## src/rtl/pattern_monitor_pkg.sv

```systemverilog
`timescale 1ns/1ps
`default_nettype none
// ============================================================================
// Module   : pattern_monitor_pkg
// Purpose  : Shared state encoding, period constants and phase helper for
//            the 1,0,0 serial pattern monitor.
// Revision : 1.0 - initial release
// ============================================================================
package pattern_monitor_pkg;

    typedef logic [1:0] state_t;

    localparam state_t HUNT   = 2'd0;
    localparam state_t CHECK  = 2'd1;
    localparam state_t LOCKED = 2'd2;

    localparam int PERIOD = 3;

    localparam logic EXPECTED [0:PERIOD-1] = '{1'b1, 1'b0, 1'b0};

    function automatic logic [1:0] next_phase(input logic [1:0] p);
        return (p == 2'(PERIOD - 1)) ? 2'd0 : p + 2'd1;
    endfunction

endpackage
`default_nettype wire

```

## src/rtl/pattern_monitor_sat_counter.sv

```systemverilog
`timescale 1ns/1ps
`default_nettype none
// ============================================================================
// Module   : sat_counter
// Purpose  : Up-counter that holds at all-ones instead of wrapping.
// Revision : 1.0 - initial release
// ============================================================================
module sat_counter #(
    parameter int W = 8
) (
    input  logic         clk,
    input  logic         reset,
    input  logic         inc,
    input  logic         clr,
    output logic [W-1:0] count
);

    always_ff @(posedge clk) begin
        if (reset || clr) begin
            count <= '0;
        end else if (inc && (count != {W{1'b1}})) begin
            count <= count + 1'b1;
        end
    end

endmodule
`default_nettype wire

```

## src/rtl/pattern_monitor.sv

```systemverilog
`timescale 1ns/1ps
`default_nettype none
// ============================================================================
// Module   : pattern_monitor
// Purpose  : Locks to a repeating 1,0,0 serial stream, then flags, counts and
//            tracks loss of lock on bit errors. Optional history/first-error
//            outputs are enabled by PATTERN_MONITOR_HISTORY_EN.
// Revision : 1.0 - initial release
// ============================================================================
module pattern_monitor
    import pattern_monitor_pkg::*;
#(
    parameter int LOCK_N = 2,
    parameter int LOSS_N = 2,
    parameter int CNT_W  = 8
) (
    input  logic             clk,
    input  logic             reset,
    input  logic             in_valid,
    input  logic             in_bit,
    output logic             locked,
    output logic             err_pulse,
    output logic [CNT_W-1:0] err_count,
    output logic [CNT_W-1:0] period_count
`ifdef PATTERN_MONITOR_HISTORY_EN
    ,
    output logic [7:0]       history,
    output logic [1:0]       first_err_phase
`endif
);

    localparam logic [3:0] C_LOCK_N = 4'(LOCK_N);
    localparam logic [3:0] C_LOSS_N = 4'(LOSS_N);

    state_t           r_state;
    logic [1:0]       r_phase;
    logic [3:0]       r_good;
    logic [3:0]       r_bad;
    logic             r_locked;
    logic             r_err_pulse;
    logic [CNT_W-1:0] r_period_count;

    state_t           w_state_nxt;
    logic [1:0]       w_phase_nxt;
    logic [3:0]       w_good_nxt;
    logic [3:0]       w_bad_nxt;
    logic             w_err;
    logic             w_period_inc;
    logic             w_match;
    logic             w_wrap;

    assign w_match = (in_bit == EXPECTED[r_phase]);
    assign w_wrap  = (r_phase == 2'(PERIOD - 1));

    always_comb begin
        w_state_nxt  = r_state;
        w_phase_nxt  = r_phase;
        w_good_nxt   = r_good;
        w_bad_nxt    = r_bad;
        w_err        = 1'b0;
        w_period_inc = 1'b0;
        if (in_valid) begin
            case (r_state)
                HUNT: begin
                    if (in_bit) begin
                        w_state_nxt = CHECK;
                        w_phase_nxt = 2'd1;
                        w_good_nxt  = 4'd0;
                    end
                end
                CHECK: begin
                    if (w_match) begin
                        w_phase_nxt = next_phase(r_phase);
                        if (w_wrap) begin
                            if (r_good + 4'd1 == C_LOCK_N) begin
                                w_state_nxt = LOCKED;
                                w_good_nxt  = 4'd0;
                                w_bad_nxt   = 4'd0;
                            end else begin
                                w_good_nxt = r_good + 4'd1;
                            end
                        end
                    end else if (in_bit) begin
                        // A stray 1 may be the true period start: realign here.
                        w_phase_nxt = 2'd1;
                        w_good_nxt  = 4'd0;
                    end else begin
                        w_state_nxt = HUNT;
                        w_phase_nxt = 2'd0;
                        w_good_nxt  = 4'd0;
                    end
                end
                LOCKED: begin
                    w_phase_nxt = next_phase(r_phase);
                    if (w_match) begin
                        w_bad_nxt    = 4'd0;
                        w_period_inc = w_wrap;
                    end else begin
                        w_err = 1'b1;
                        if (r_bad + 4'd1 == C_LOSS_N) begin
                            w_state_nxt = HUNT;
                            w_phase_nxt = 2'd0;
                            w_bad_nxt   = 4'd0;
                        end else begin
                            w_bad_nxt    = r_bad + 4'd1;
                            w_period_inc = w_wrap;
                        end
                    end
                end
                default: begin
                    w_state_nxt = HUNT;
                    w_phase_nxt = 2'd0;
                    w_good_nxt  = 4'd0;
                    w_bad_nxt   = 4'd0;
                end
            endcase
        end
    end

    always_ff @(posedge clk) begin
        if (reset) begin
            r_state        <= HUNT;
            r_phase        <= 2'd0;
            r_good         <= 4'd0;
            r_bad          <= 4'd0;
            r_locked       <= 1'b0;
            r_err_pulse    <= 1'b0;
            r_period_count <= '0;
        end else begin
            r_state     <= w_state_nxt;
            r_phase     <= w_phase_nxt;
            r_good      <= w_good_nxt;
            r_bad       <= w_bad_nxt;
            r_locked    <= (w_state_nxt == LOCKED);
            r_err_pulse <= w_err;
            if (w_period_inc) begin
                r_period_count <= r_period_count + 1'b1;
            end
        end
    end

    sat_counter #(
        .W (CNT_W)
    ) u_err_count (
        .clk   (clk),
        .reset (reset),
        .inc   (w_err),
        .clr   (1'b0),
        .count (err_count)
    );

    assign locked       = r_locked;
    assign err_pulse    = r_err_pulse;
    assign period_count = r_period_count;

`ifdef PATTERN_MONITOR_HISTORY_EN
    logic [7:0] r_history;
    logic [1:0] r_first_err_phase;

    // 2'b11 is never a real phase, so it doubles as "no error yet".
    always_ff @(posedge clk) begin
        if (reset) begin
            r_history         <= 8'd0;
            r_first_err_phase <= 2'b11;
        end else begin
            if (in_valid) begin
                r_history <= {r_history[6:0], in_bit};
            end
            if (w_err && (r_first_err_phase == 2'b11)) begin
                r_first_err_phase <= r_phase;
            end
        end
    end

    assign history         = r_history;
    assign first_err_phase = r_first_err_phase;
`endif

endmodule
`default_nettype wire

```

## config.mk

```make
export PLATFORM = asap7
export DESIGN_NAME = pattern_monitor
export DESIGN_NICKNAME = d
export VERILOG_FILES = /design/src/rtl/pattern_monitor_pkg.sv /design/src/rtl/pattern_monitor_sat_counter.sv /design/src/rtl/pattern_monitor.sv
export SDC_FILE = /design/constraint.sdc
export NUM_CORES = 1
export LEC_CHECK = 0
export BUFFER_PORTS_ARGS = -buffer_cell BUFx4_ASAP7_75t_R
export CORE_MARGIN = 0.5
export CORE_UTILIZATION = 46
export CORNER = TC
export CTS_CLUSTER_SIZE = 20
export DETAILED_ROUTE_END_ITERATION = 10
export PLACE_DENSITY_LB_ADDON = 0.25
export SETUP_SLACK_MARGIN = 5.0
export SYNTH_ARGS = -nofsm -noshare
export SYNTH_HDL_FRONTEND = slang
export SYNTH_HIERARCHICAL = 1
export SYNTH_MINIMUM_KEEP_SIZE = 0
export SYNTH_SLANG_ARGS = --single-unit
```

## constraint.sdc

```tcl
# times in ps, capacitances in fF
create_clock -name clk -period 310 [get_ports clk]
set_input_delay 15.5 -clock clk [delete_from_list [all_inputs] [get_ports clk]]
set_output_delay 15.5 -clock clk [all_outputs]
set_load 10 [all_outputs]
```

; ---- Word level (Yosys, flattened, before mapping)
; Cells that the tools add are included.
[classes]
bitwise_logic = 3
reduce_logical = 5
add_sub_neg = 5
mux = 37
order_cmp = 1
eq_ne = 13
[ops]
columns = operator, count
row1 = 4-bit two-way mux, 9
row2 = 2-bit two-way mux, 13
row3 = 4-bit case mux with 3 select lines, 2
row4 = 8-bit by 1-bit adder with 8-bit output (second input constant), 2
row5 = 2-bit case mux with 3 select lines, 2
row6 = 1-bit two-way mux, 10
row7 = 4-bit by 1-bit adder with 4-bit output (second input constant), 2
row8 = 4-bit by 2-bit == test with 1-bit output (second input constant), 2
row9 = 2-bit != test (second input constant), 4
row10 = 8-bit != test (second input constant), 1
row11 = 2-bit == test (second input constant), 3
row12 = 5-bit AND reduction, 1
row13 = 4-bit AND reduction, 1
row14 = 3-bit >= comparator (second input constant), 1
row15 = 3-bit != test (second input constant), 1
row16 = 2-bit inverter with 3-bit output, 1
row17 = 2-bit by 1-bit adder with 2-bit output (second input constant), 1
row18 = 1-bit binary-select mux with 2-bit select, 1
row19 = 2-bit by 1-bit == test with 1-bit output (second input constant), 1
row20 = 2-bit logical NOT, 1
row21 = 1-bit inverter, 2
row22 = 2-bit AND reduction, 1
row23 = 1-bit == test, 1
row24 = 1-bit logical AND, 1
[totals]
out_inout_bits = 18
ff_bits = 30
inputBits = 4
wordCells = 72

; ---- Longest topological paths before layout
; Gate-level depths: netlist of the first run.
[depth]
word_depth = 9
ltp_mapped = 8
depth_no_buf = 8

; ---- Hierarchy
; The synthesis of the first run kept the hierarchy.
[modules_own_cells]
columns = mod, n_inst, seq_area_each_um2, area_each_um2, cells_per_inst
row1 = pattern_monitor, 1, 6.415, 21.228, 167
row2 = sat_counter, 1, 2.333, 5.336, 42

; ---- Least setup slack after synthesis of the first run
; Ideal clock, no wire load.
[synth_timing]
path_type = flip-flop to flip-flop
startpoint = reg r_phase[1]
endpoint = reg u_err_count.count[6]
setup_slack_ps = -15.7
required_ps = 303.2
setup_time_ps = 6.8
stages_incl_launch_ff = 9
arrival_ps = 319.0
path_buffers = 0
period_less_slack_ps = 325.7
cell_sequence = DFFHQNx1 NAND2x2 XNOR2x2 NOR3x2 AND2x2 INVx1 OR4x2 OR3x1 OA211x2
[synth_between]
elab_chain_cells = 9
[synth_lines]
columns = element, line_no
row1 = from (decl), pattern_monitor.sv:36  ; logic [1:0] r_phase;
row2 = from (signal assigned), pattern_monitor.sv:131  ; r_phase <= w_phase_nxt;
row3 = 2-bit inverter with 3-bit output (not written as such), pattern_monitor.sv:52  ; assign w_match = (in_bit == EXPECTED[r_phase]);
row4 = 1-bit binary-select mux with 2-bit select, pattern_monitor.sv:52
row5 = 1-bit two-way mux (not written as such) (2 in series), pattern_monitor.sv:52
row6 = 1-bit == test, pattern_monitor.sv:52
row7 = 1-bit two-way mux, pattern_monitor.sv:95  ; if (w_match) begin
row8 = 1-bit two-way mux, pattern_monitor.sv:63  ; case (r_state)
row9 = 1-bit two-way mux, pattern_monitor.sv:62  ; if (in_valid) begin
row10 = via w_err, pattern_monitor.sv:47  ; logic w_err;
row11 = 1-bit logical AND, pattern_monitor_sat_counter.sv:21  ; end else if (inc && (count != {W{1'b1}})) begin
row12 = to (signal assigned), pattern_monitor_sat_counter.sv:22  ; count <= count + 1'b1;
row13 = to (decl), pattern_monitor_sat_counter.sv:15  ; output logic [W-1:0] count
; The timed path passes the listed nets, and every way through them passes these cells. The select of a mux whose other input is x is not followed.
; A chain may end at the register's enable or synchronous reset.

; ---- Worst setup path in the final report of the first run
; Same ends and word-level chain as after synthesis.

==> results by group, run 1 <==
Timing
  • Clock Skew: 6.39 ps
  • Final Hold Violating Endpoints: 0
  • Crit path time final: 300 ps
  • Final period util: 0.967
  • Final setup vio count: 0
  • Slew at the pin closest to its max-slew limit: 81.5 ps
  • Final Worst Setup Slack: 10.4 ps
  • Max_slew headroom: 0.745
  • Fin. max-slew vios: 0
  • Fmax: 3340 MHz
  • RSZ-0062 raised after global routing: no

Setup path
  • Crit-path cells: NAND2x2 > XNOR2x2 > NOR3x2 > AND2x4 > INVx3 > OR4x2 > OR3x1 > OA211x2
  • Setup crit end kind: register
  • Crit path DAT: between 300 and 400 ps
  • Reg2reg path depth: 8
  • CP Depth: 8
  • Crit-path max FO: 5
  • Top delay family on crit path: simple AND/OR/NAND/NOR gates
  • Crit path required time: 362 ps
  • Worst Path Buf+Inv: 1
  • Slowest stage cell on the critical path: DFFHQNx1
  • Worst setup SP type: register
  • CP max stage delay: 66 ps
  • Crit Path Class: reg -> reg

Drt
  • Routed length per instance: 1.50 um
  • DRC: 0
  • Overall via count from detail_route: roughly 1900
  • Vias per cell: roughly 6.5
  • WL final: 439 um
  • Pre-Repair DR Iteration Count: 4
  • Final ANT Viol Nets: 0
  • Initial DRC count: 31

Cells and area
  • Nets@finish: around 240
  • Fin cells: 293
  • Number of inserted diodes: 0
  • Layout cell share with drive strength beyond 1: 0.347
  • Final Instance Area: roughly 31 um^2
  • Area growth syn-to-layout: 16.2%

CTS
  • CTS max path bufs: 2
  • Total CTS buffers: 5
  • Root buffer cell: BUFx2
  • Post-CTS sizing: 0
  • CTS tree: built
  • H-tree levels: 2
  • Worst-skew pair later-pin latency: 53 ps
  • CTS sink cnt: 30
  • Clock transition at path regs: 32 ps

Floorplanning
  • Core box area: 54.7 um^2
  • Starting Density: 0.485
  • Die Width: roughly 8.6 um
  • Die height: between 8 and 9 um
  • Num rows: 27
  • Die area: 73.9 um^2
  • I/O pins: 22

GRT
  • Total global routing track utilization: 0.0764
  • Vias in the first global route: around 1700
  • Largest net degree at the start of global routing: 19
  • Grt ovf: 0
  • Wire length of the first global-routing pass: 739 um

Place
  • Post-DP Area: ~30 um^2
  • Worst slack, placed: 10.2 ps
  • DP HPWL: roughly 320 um
  • Placer Congestion: 0.520
  • IO buf count: 21
  • Number of cells in the design after placement: 283

Power
  • P per Cell Area: a little under 8000 nW/um^2
  • Static leakage: 29.3 nW
  • Maximum VDD drop: 2.25 mV

Logic synthesis
  • Area leader, netlist: DFFHQNx1
  • Syn Std Cell Area: 26.6 um^2
  • Synth async-reset ratio: 0
  • Post-synth top cells: INVx1 (32), DFFHQNx1 (30), OR3x1 (14), OA211x2 (13), NOR2x1 (12)
  • Post-Synthesis Cells: 209
  • Sequential share of the synthesized area: 0.329
  • Ys flop type: DFFHQNx1
  • Avg Cell Area, Syn: 0.127 um^2
  • Top-count cell post-synth: INVx1
  • Yosys top cell area share: 0.329
  • Yosys cell types: 41
  • Largest cells by area after synthesis: DFFHQNx1 (33%), OA211x2 (5.7%), INVx1 (5.3%), OR3x1 (4.6%), NOR2x1 (4.0%)
  • YS warnings: 33
  • Number of synthesized register bits: 30

Job
  • Max-cap viol count: 0

Worst hold path
  • Min-Delay Path Depth: 2
  • Worst min-delay path category: in -> reg

Status
  • Status: finished, final reports clean
-- worst register-to-register path: stages, from the launching register on --
cell	delay (ps)
DFFHQNx1	66
NAND2x2	20
XNOR2x2	43
NOR3x2	14
AND2x4	23
INVx3	8
OR4x2	55
OR3x1	37
OA211x2	33
-- sequential cells by signal, indices dropped and copies added, names as in the netlist --
name	cells
period_count	8
u_err_count/count	8
r_bad	4
r_good	4
r_phase	2
r_state	2
err_pulse	1
locked	1
-- what timing repair did --
item | CTS | global route
hold endpoints to repair | 5 | 0
setup endpoints to repair | 0 | 2
hold buffers | 1 | 0
setup buffers | 0 | 1
-- power by group --
| part | switching, mW | internal (mW) |
|---|---|---|
| combinational | 0.0212 | 0.0137 |
| clock | 0.0426 | 0.0446 |
| sequential | 0.00223 | 0.116 |
| total | 0.0660 | 0.174 |
-- layer usage --
layer | up-vias | routed length (um) | global-route usage
M1 | 784 | - | -
M2 | 1019 | 198 | 0.188
M3 | 91 | 197 | 0.136
M4 | 14 | 34 | 0.0258
M5 | 0 | 9 | 0.0224
M6 | 0 | 0 | 0
M7 | - | 0 | 0
-- final timing paths --
| path | start | to | slack, ps |
|---|---|---|---|
| setup reg to reg | r_phase[1] | u_err_count/count[6] | 10 |
| hold reg to reg | u_err_count/count[4] | u_err_count/count[4] | 56 |
| hold / removal | in_valid | r_phase[0] | 3 |
| setup / recovery | r_phase[1] | u_err_count/count[6] | 10 |
-- cells by family (layout without fill, tap and decap cells) --
kind of cell	after synthesis	count (layout)	share of synthesized area
buffers and inverters	43	72	0.103
flip-flops	30	30	0.329
AND/OR/NAND/NOR	78	78	0.295
XOR/XNOR	5	5	0.0318
AO/OA/AOI/OAI	52	52	0.240
other	1	2	0.00165
-- per-stage QoR --
| step | hold WS [ps] | power, mW | util | TNS (ps) |
|---|---|---|---|---|
| global route | 2.37 | 0.247 | 0.564 | 0 |
| detailed placement | 52.0 | 0.158 | 0.546 | 0 |
| CTS | 1.90 | 0.241 | 0.563 | 0 |
| finish | 2.82 | 0.241 | 0.564 | 0 |
| global placement | 52.5 | 0.158 | 0.546 | 0 |
| floorplan | 11.2 | 0.154 | - | -11.3 |
-- cell usage in the layout (no fill, tap or decap), drive strengths merged --
cell type and count:
AND2 11, AND3 11, AND4 3, AND5 4, AO21 10, AO221 2
AO31 1, AOI21 6, AOI211 4, AOI221 1, BUF 36, DFFHQN 30
INV 36, NAND2 7, NOR2 12, NOR3 3, OA21 5, OA211 13
OA31 1, OAI21 7, OAI22 2, OR2 2, OR3 14, OR4 6
OR5 5, TIELO 2, XNOR2 5
-- cell type report --
class | instances | area (um^2)
Clock buffer | 7 | 0.773
Clock inverter | 1 | 0.0729
Fill cell | 306 | 23.8
Inverter | 35 | 1.69
Multi-Input combinational cell | 135 | 15.1
Sequential cell | 30 | 8.75
Tap cell | 54 | 1.57
Tie cell | 2 | 0.0875
Timing Repair Buffer | 29 | 2.83
Note: power is estimated with default switching activity, not from simulation.
==> run 2, diff against run 1 <==
--- a/config.mk
+++ b/config.mk
@@ -5,6 +5,7 @@
 export SDC_FILE = /design/constraint.sdc
 export NUM_CORES = 1
 export LEC_CHECK = 0
+export ABC_AREA = 1
 export BUFFER_PORTS_ARGS = -buffer_cell BUFx4_ASAP7_75t_R
 export CORE_MARGIN = 0.5
 export CORE_UTILIZATION = 46
==> run 2 against run 1 <==
Against the previous run:
- synthesized cell count rose by 21%
- design area grew 14%
- clock-buffer cell count is 1 higher
- die area rose by 12%
- clock skew fell by 0.88 ps
- power fell by 1.9%
- via count increased by 6.1%
- critical path type unchanged
- largest cell class unchanged
==> results by group, run 2 <==
Power
  • P per Cell Area: 6730 nW/um^2 (-14%)
  • Static leakage: 31.2 nW (+6.5%)
  • Maximum VDD drop: 2.35 mV (+4.5%)

Cells and area
  • Most common cell after layout, fill and taps aside: INVx1
  • Nets@finish: 288 (+19%)
  • Area growth syn-to-layout: 16.1%
  • Core Util, Final: 0.557 (-0.00730)
  • Number of inserted diodes: 0 (unchanged)
  • Layout cell share with drive strength beyond 1: 0.288 (-0.0596)
  • Most frequent cells in the layout: INVx1 (44), NAND2x1 (30), DFFHQNx1 (30)
  • Filler cells: 355 (+16%)

GRT
  • Wire length of the first global-routing pass: 805 um (+8.9%)
  • Largest net degree at the start of global routing: 19 (unchanged)
  • Grt ovf: 0 (unchanged)
  • Total global routing track utilization: 0.0796 (+0.00318)
  • Vias in the first global route: 1918 (+12%)

Drt
  • Final ANT Viol Nets: 0 (unchanged)
  • Top sig layer: M5
  • Initial DRC count: 21 (-32%)
  • M4 WL post-DR: 32 um (-5.9%)
  • M3 wire len: 225 um (+14%)
  • WL M2: 192 um (-3.0%)
  • Overall via count from detail_route: 2024 (+6.1%)
  • Routed length per instance: 1.34 um (-10%)
  • DRC: 0 (unchanged)
  • Pre-Repair DR Iteration Count: 2 (-2)
  • WL final: 461 um (+5.0%)
  • Vias per cell: 5.90 (-9.4%)

CTS
  • Worst-skew pair later-pin latency: 52 ps (about the same)
  • CTS sink cnt: 30 (unchanged)
  • Total CTS buffers: 5 (unchanged)
  • CTS tree: built
  • H-tree levels: 2 (unchanged)
  • Root buffer cell: BUFx2
  • Post-CTS setup buffers: 0 (unchanged)
  • CTS max path bufs: 2 (unchanged)
  • Clock transition at path regs: 30 ps (about the same)

Logic synthesis
  • Yosys cell types: 30 (-27%)
  • YS warnings: 33 (unchanged)
  • Ys flop type: DFFHQNx1
  • Avg Cell Area, Syn: 0.120 um^2 (-6.0%)
  • Top-count cell post-synth: INVx1
  • Post-synth top cells: INVx1 (44), DFFHQNx1 (30), NAND2x1 (30), NOR2x1 (30), AOI21x1 (21)
  • Sequential share of the synthesized area: 0.289 (-0.0400)
  • Syn Std Cell Area: 30.2 um^2 (+14%)
  • Largest cells by area after synthesis: DFFHQNx1 (29%), NAND2x1 (8.7%), NOR2x1 (8.7%), AOI21x1 (8.1%), OAI21x1 (6.6%)
  • Area leader, netlist: DFFHQNx1
  • Synth async-reset ratio: 0 (unchanged)
  • Post-Synthesis Cells: 253 (+21%)
  • Yosys top cell area share: 0.289 (-0.0400)
  • Number of synthesized register bits: 30 (unchanged)
  • Syn_nets: between 200 and 300

Status
  • Status: finished, final reports clean

Floorplanning
  • Starting Density: 0.480 (-0.00550)
  • Die height: 9.11 um (+5.9%)
  • I/O pins: 22 (unchanged)
  • Num rows: 29 (+7.4%)
  • Die Width: 9.11 um (+5.9%)
  • Die area: 82.9 um^2 (+12%)
  • Core box area: 63.0 um^2 (+15%)

Setup path
  • Setup crit end kind: register
  • Crit path DAT: 326 ps (-26 ps)
  • Crit path required time: 349 ps (-13 ps)
  • Reg2reg path depth: 10 (+2)
  • Crit Path Class: reg -> reg
  • Worst setup SP type: register
  • Crit-path max FO: 5 (unchanged)

Timing
  • Final Hold Violating Endpoints: 0 (unchanged)
  • Slew at the pin closest to its max-slew limit: 68.2 ps (-13.4 ps)
  • Fin Setup TNS: 0 ps (unchanged)
  • Crit path time final: 287 ps (-12.5 ps)
  • Fmax: 3480 MHz (+4.4%)
  • Final period util: 0.926 (-0.0405)
  • Fin. max-slew vios: 0 (unchanged)
  • Clock Skew: 5.51 ps (-0.881 ps)
  • RSZ-0062 raised after global routing: no
  • Max_slew headroom: 0.787 (+0.0417)
  • Final setup vio count: 0 (unchanged)

Place
  • Placer Congestion: 0.540 (+3.8%)
  • IO buf count: 21 (unchanged)
  • DP HPWL: 365 um (+14%)

Worst hold path
  • Worst min-delay path category: in -> reg
  • Min-Delay Path Depth: 3 (+1)

Job
  • Max-cap viol count: 0 (unchanged)
-- run 2: path summary, 6_finish.rpt --
check	end	from	slack, ps
worst min register to register	r_bad[2]	r_bad[2]	69
worst min-delay path	period_count[2]	reset	15
worst max-delay path	u_err_count/count[5]	r_state[1]	23
worst max register to register	u_err_count/count[5]	r_state[1]	23
-- run 2: where the power goes --
| group | switching [mW] | leakage [nW] | internal, mW |
|---|---|---|---|
| clock | 0.0401 | 0.853 | 0.0387 |
| combinational | 0.0248 | 23.8 | 0.0140 |
| sequential | 0.00206 | 6.59 | 0.116 |
-- run 2: cells by family after synthesis --
| family | share of synthesized area |
|---|---|
| AO/OA/AOI/OAI | 0.211 |
| XOR/XNOR | 0.0641 |
| buffers and inverters | 0.0820 |
| flip-flops | 0.289 |
| other | 0.00145 |
| AND/OR/NAND/NOR | 0.352 |
-- run 2: critical path, stage by stage, from the launching register on --
cell and delay, ps:
DFFHQNx1 62, INVx1 24, NAND2x1 20, INVx1 20, NAND2x1 28, NOR2x2 24
INVx1 18, NOR3x1 19, NAND2x1 23, NOR3x1 20, NOR3x1 14
-- run 2: routing by layer --
layer	vias to the layer above	global-route usage
M4	20	0.0273
M3	78	0.152
M7	-	0
M6	0	0
M5	0	0.0225
M2	1079	0.186
M1	847	-
-- run 2: what timing repair did --
item                                    CTS  global route
endpoints found under the setup margin    0             1
hold buffers                              2             0
hold endpoints to repair                  4             0
resized for setup                         0             1
-- run 2: final cells by class --
cell class,count,area (um^2),share of cell area
tie cells,1,0.0437,0.00125
clock buffers,8,0.758,0.0216
flip-flops and latches,30,8.75,0.249
well taps,58,1.69,0.0482
multi-input cells,171,19.0,0.542
inverters,47,2.10,0.0598
repair buffers,28,2.73,0.0777
-- run 2: through the flow --
| step | cell area (um^2) | hold WS [ps] | power [mW] | cells | setup slack, ps |
|---|---|---|---|---|---|
| finish | 35.1 | 15.3 | 0.236 | 343 | 22.9 |
| global route | 35.1 | 14.0 | 0.244 | 343 | 11.9 |
| CTS | 35.0 | 14.2 | 0.237 | 343 | 17.5 |
| detailed placement | 34.1 | 58.9 | 0.162 | 333 | 18.5 |
| global placement | 34.1 | 58.6 | 0.162 | 333 | 23.7 |
| floorplan | 30.2 | 28.9 | 0.155 | 253 | 5.54 |
==> run 3, diff against run 2 <==
--- a/config.mk
+++ b/config.mk
@@ -10,6 +10,7 @@
 export CORE_MARGIN = 0.5
 export CORE_UTILIZATION = 46
 export CORNER = TC
+export CTS_BUF_LIST = BUFx16f_ASAP7_75t_R
 export CTS_CLUSTER_SIZE = 20
 export DETAILED_ROUTE_END_ITERATION = 10
 export PLACE_DENSITY_LB_ADDON = 0.25
==> run 3 against run 2 <==
Against the previous run:
- combinational power down 2%
- global-route usage down 0.16 points
- flip-flop and latch count unchanged
- clock power up 110%
- die area unchanged
- routed wire length down 0.65%
- first-iteration DRC count up 71%
==> results by group, run 3 (same netlist as run 2, synthesis figures left out) <==
Status
  • Status: finished, final reports clean

Cells and area
  • Final Instance Area: 35.9 um^2 (+2.3%)
  • Nets@finish: 286 (-0.69%)
  • Number of inserted diodes: 0 (unchanged)
  • Most frequent cells in the layout: INVx1 (45), NAND2x1 (30), NOR2x1 (30), DFFHQNx1 (30)
  • Area growth syn-to-layout: 18.7%
  • Most common cell after layout, fill and taps aside: INVx1
  • Layout cell share with drive strength beyond 1: 0.276 (-0.0121)

GRT
  • Largest net degree at the start of global routing: 19 (unchanged)
  • Total global routing track utilization: 0.0781 (-0.00155)
  • Wire length of the first global-routing pass: 803 um (-0.25%)
  • Vias in the first global route: 1925 (+0.36%)
  • Grt ovf: 0 (unchanged)

Timing
  • Final Worst Setup Slack: 21.3 ps (-1.61 ps)
  • Final setup vio count: 0 (unchanged)
  • Clock Skew: 2.54 ps (-2.97 ps)
  • Crit path time final: 289 ps (+1.61 ps)
  • RSZ-0062 raised after global routing: no
  • Slew at the pin closest to its max-slew limit: 68.1 ps (-0.109 ps)
  • Hold Slack: 15.0 ps (-0.237 ps)
  • Max_slew headroom: 0.787 (about the same)
  • Fin Setup TNS: 0 ps (unchanged)
  • Fmax: 3460 MHz (-0.56%)
  • Final period util: 0.931 (+0.00518)
  • Final Hold Violating Endpoints: 0 (unchanged)
  • Fin. max-slew vios: 0 (unchanged)

Drt
  • Routed length per instance: 1.34 um (about the same)
  • Initial DRC count: 36 (+71%)
  • M4 WL post-DR: 31 um (-3.1%)
  • Final ANT Viol Nets: 0 (unchanged)
  • Top sig layer: M5
  • M3 wire len: 227 um (+0.89%)
  • WL final: 458 um (-0.65%)
  • Pre-Repair DR Iteration Count: 2 (unchanged)
  • DRC: 0 (unchanged)
  • Vias per cell: 5.85 (-0.90%)
  • WL M2: 190 um (-1.0%)
  • Overall via count from detail_route: 1994 (-1.5%)

CTS
  • Worst-skew pair later-pin latency: 40 ps (-12 ps)
  • Post-CTS Hold Buffers: 0 (-2)
  • Post-CTS setup buffers: 0 (unchanged)
  • CTS sink cnt: 30 (unchanged)
  • Total CTS buffers: 5 (unchanged)
  • CTS tree: built
  • H-tree levels: 2 (unchanged)
  • Root buffer cell: BUFx16f
  • CTS max path bufs: 2 (unchanged)
  • Post-CTS sizing: 0 (unchanged)
  • Clock transition at path regs: 10 ps (-21 ps)

Floorplanning
  • Die area: 82.9 um^2 (unchanged)
  • I/O pins: 22 (unchanged)
  • Core box area: 63.0 um^2 (unchanged)
  • Die height: 9.11 um (unchanged)
  • Num rows: 29 (unchanged)
  • Die Width: 9.11 um (unchanged)
  • Starting Density: 0.480 (unchanged)

Setup path
  • Setup crit end kind: register
  • Slowest stage cell on the critical path: DFFHQNx1
  • CP Depth: 10 (unchanged)
  • Crit path capture: u_err_count/count[5]
  • Reg-to-reg slack, setup: 21 ps (-2 ps)
  • Crit-path cells: INVx1 > NAND2x1 > INVx1 > NAND2x1 > NOR2x1 > INVx1 > NOR3x1 > NAND2x1 > NOR3x1 > NOR3x1
  • Worst setup SP type: register
  • Top delay family on crit path: simple AND/OR/NAND/NOR gates
  • Reg2reg start: r_state[1]
  • Crit path from: r_state[1]
  • RR Endpoint: u_err_count/count[5]
  • Crit path required time: 336 ps (-13 ps)
  • Worst Path Buf+Inv: 3 (unchanged)
  • CP max stage delay: 56 ps (-6 ps)
  • Reg2reg path depth: 10 (unchanged)
  • Crit Path Class: reg -> reg
  • Crit-path max FO: 5 (unchanged)
  • Crit path DAT: 314 ps (-12 ps)

Place
  • Placer Congestion: 0.540 (unchanged)
  • Worst slack, placed: 18.5 ps (unchanged)
  • DP HPWL: 365 um (unchanged)
  • Post-DP Area: 34.1 um^2 (unchanged)
  • IO buf count: 21 (unchanged)

Power
  • Static leakage: 32.9 nW (+5.2%)
  • Maximum VDD drop: 3.91 mV (+66%)
  • P per Cell Area: 9040 nW/um^2 (+34%)

Job
  • Max-cap viol count: 0 (unchanged)

Worst hold path
  • Worst min-delay path category: in -> reg
-- run 3: stage by stage --
step	cells	utilization	power (mW)
6_report	341	0.570	0.324
5_1_grt	341	0.570	0.332
4_1_cts	341	0.570	0.326
2_1_floorplan	253	-	0.155
3_5_place_dp	333	0.542	0.162
3_3_place_gp	333	0.542	0.162
-- run 3: report_power, final --
part           internal [mW]  switching, mW  leakage, nW
logic                 0.0137         0.0245         23.6
clock network          0.113         0.0521         2.69
registers              0.119        0.00206         6.59
total                  0.246         0.0786         32.9
-- run 3: worst min-delay path by stage --
stage | start | endpoint | slack, ps | cells after the start
4_1_cts | reset | r_bad[3] | 17 | 2
5_1_grt | reset | r_bad[3] | 19 | 2
3_5_place_dp | reset | r_bad[3] | 59 | 2
6_report | reset | r_good[2] | 15 | 2
3_3_place_gp | reset | r_good[2] | 59 | 2
2_1_floorplan | in_valid | r_state[1] | 29 | 3
-- run 3: cell type report --
| cell class | count | area (um^2) |
|---|---|---|
| sequential | 30 | 8.75 |
| clock buffer | 5 | 1.60 |
| tie | 1 | 0.0437 |
| multi-input combinational | 171 | 19.0 |
| inverter | 47 | 2.10 |
| tap | 58 | 1.69 |
| fill | 347 | 27.1 |
| clock inverter | 3 | 0.160 |
| timing repair buffer | 26 | 2.58 |
-- run 3: per-layer routing --
layer | global-route usage | up-vias
M5 | 0.0177 | 0
M4 | 0.0227 | 17
M1 | - | 843
M6 | 0 | 0
M7 | 0 | -
M2 | 0.184 | 1055
M3 | 0.153 | 79
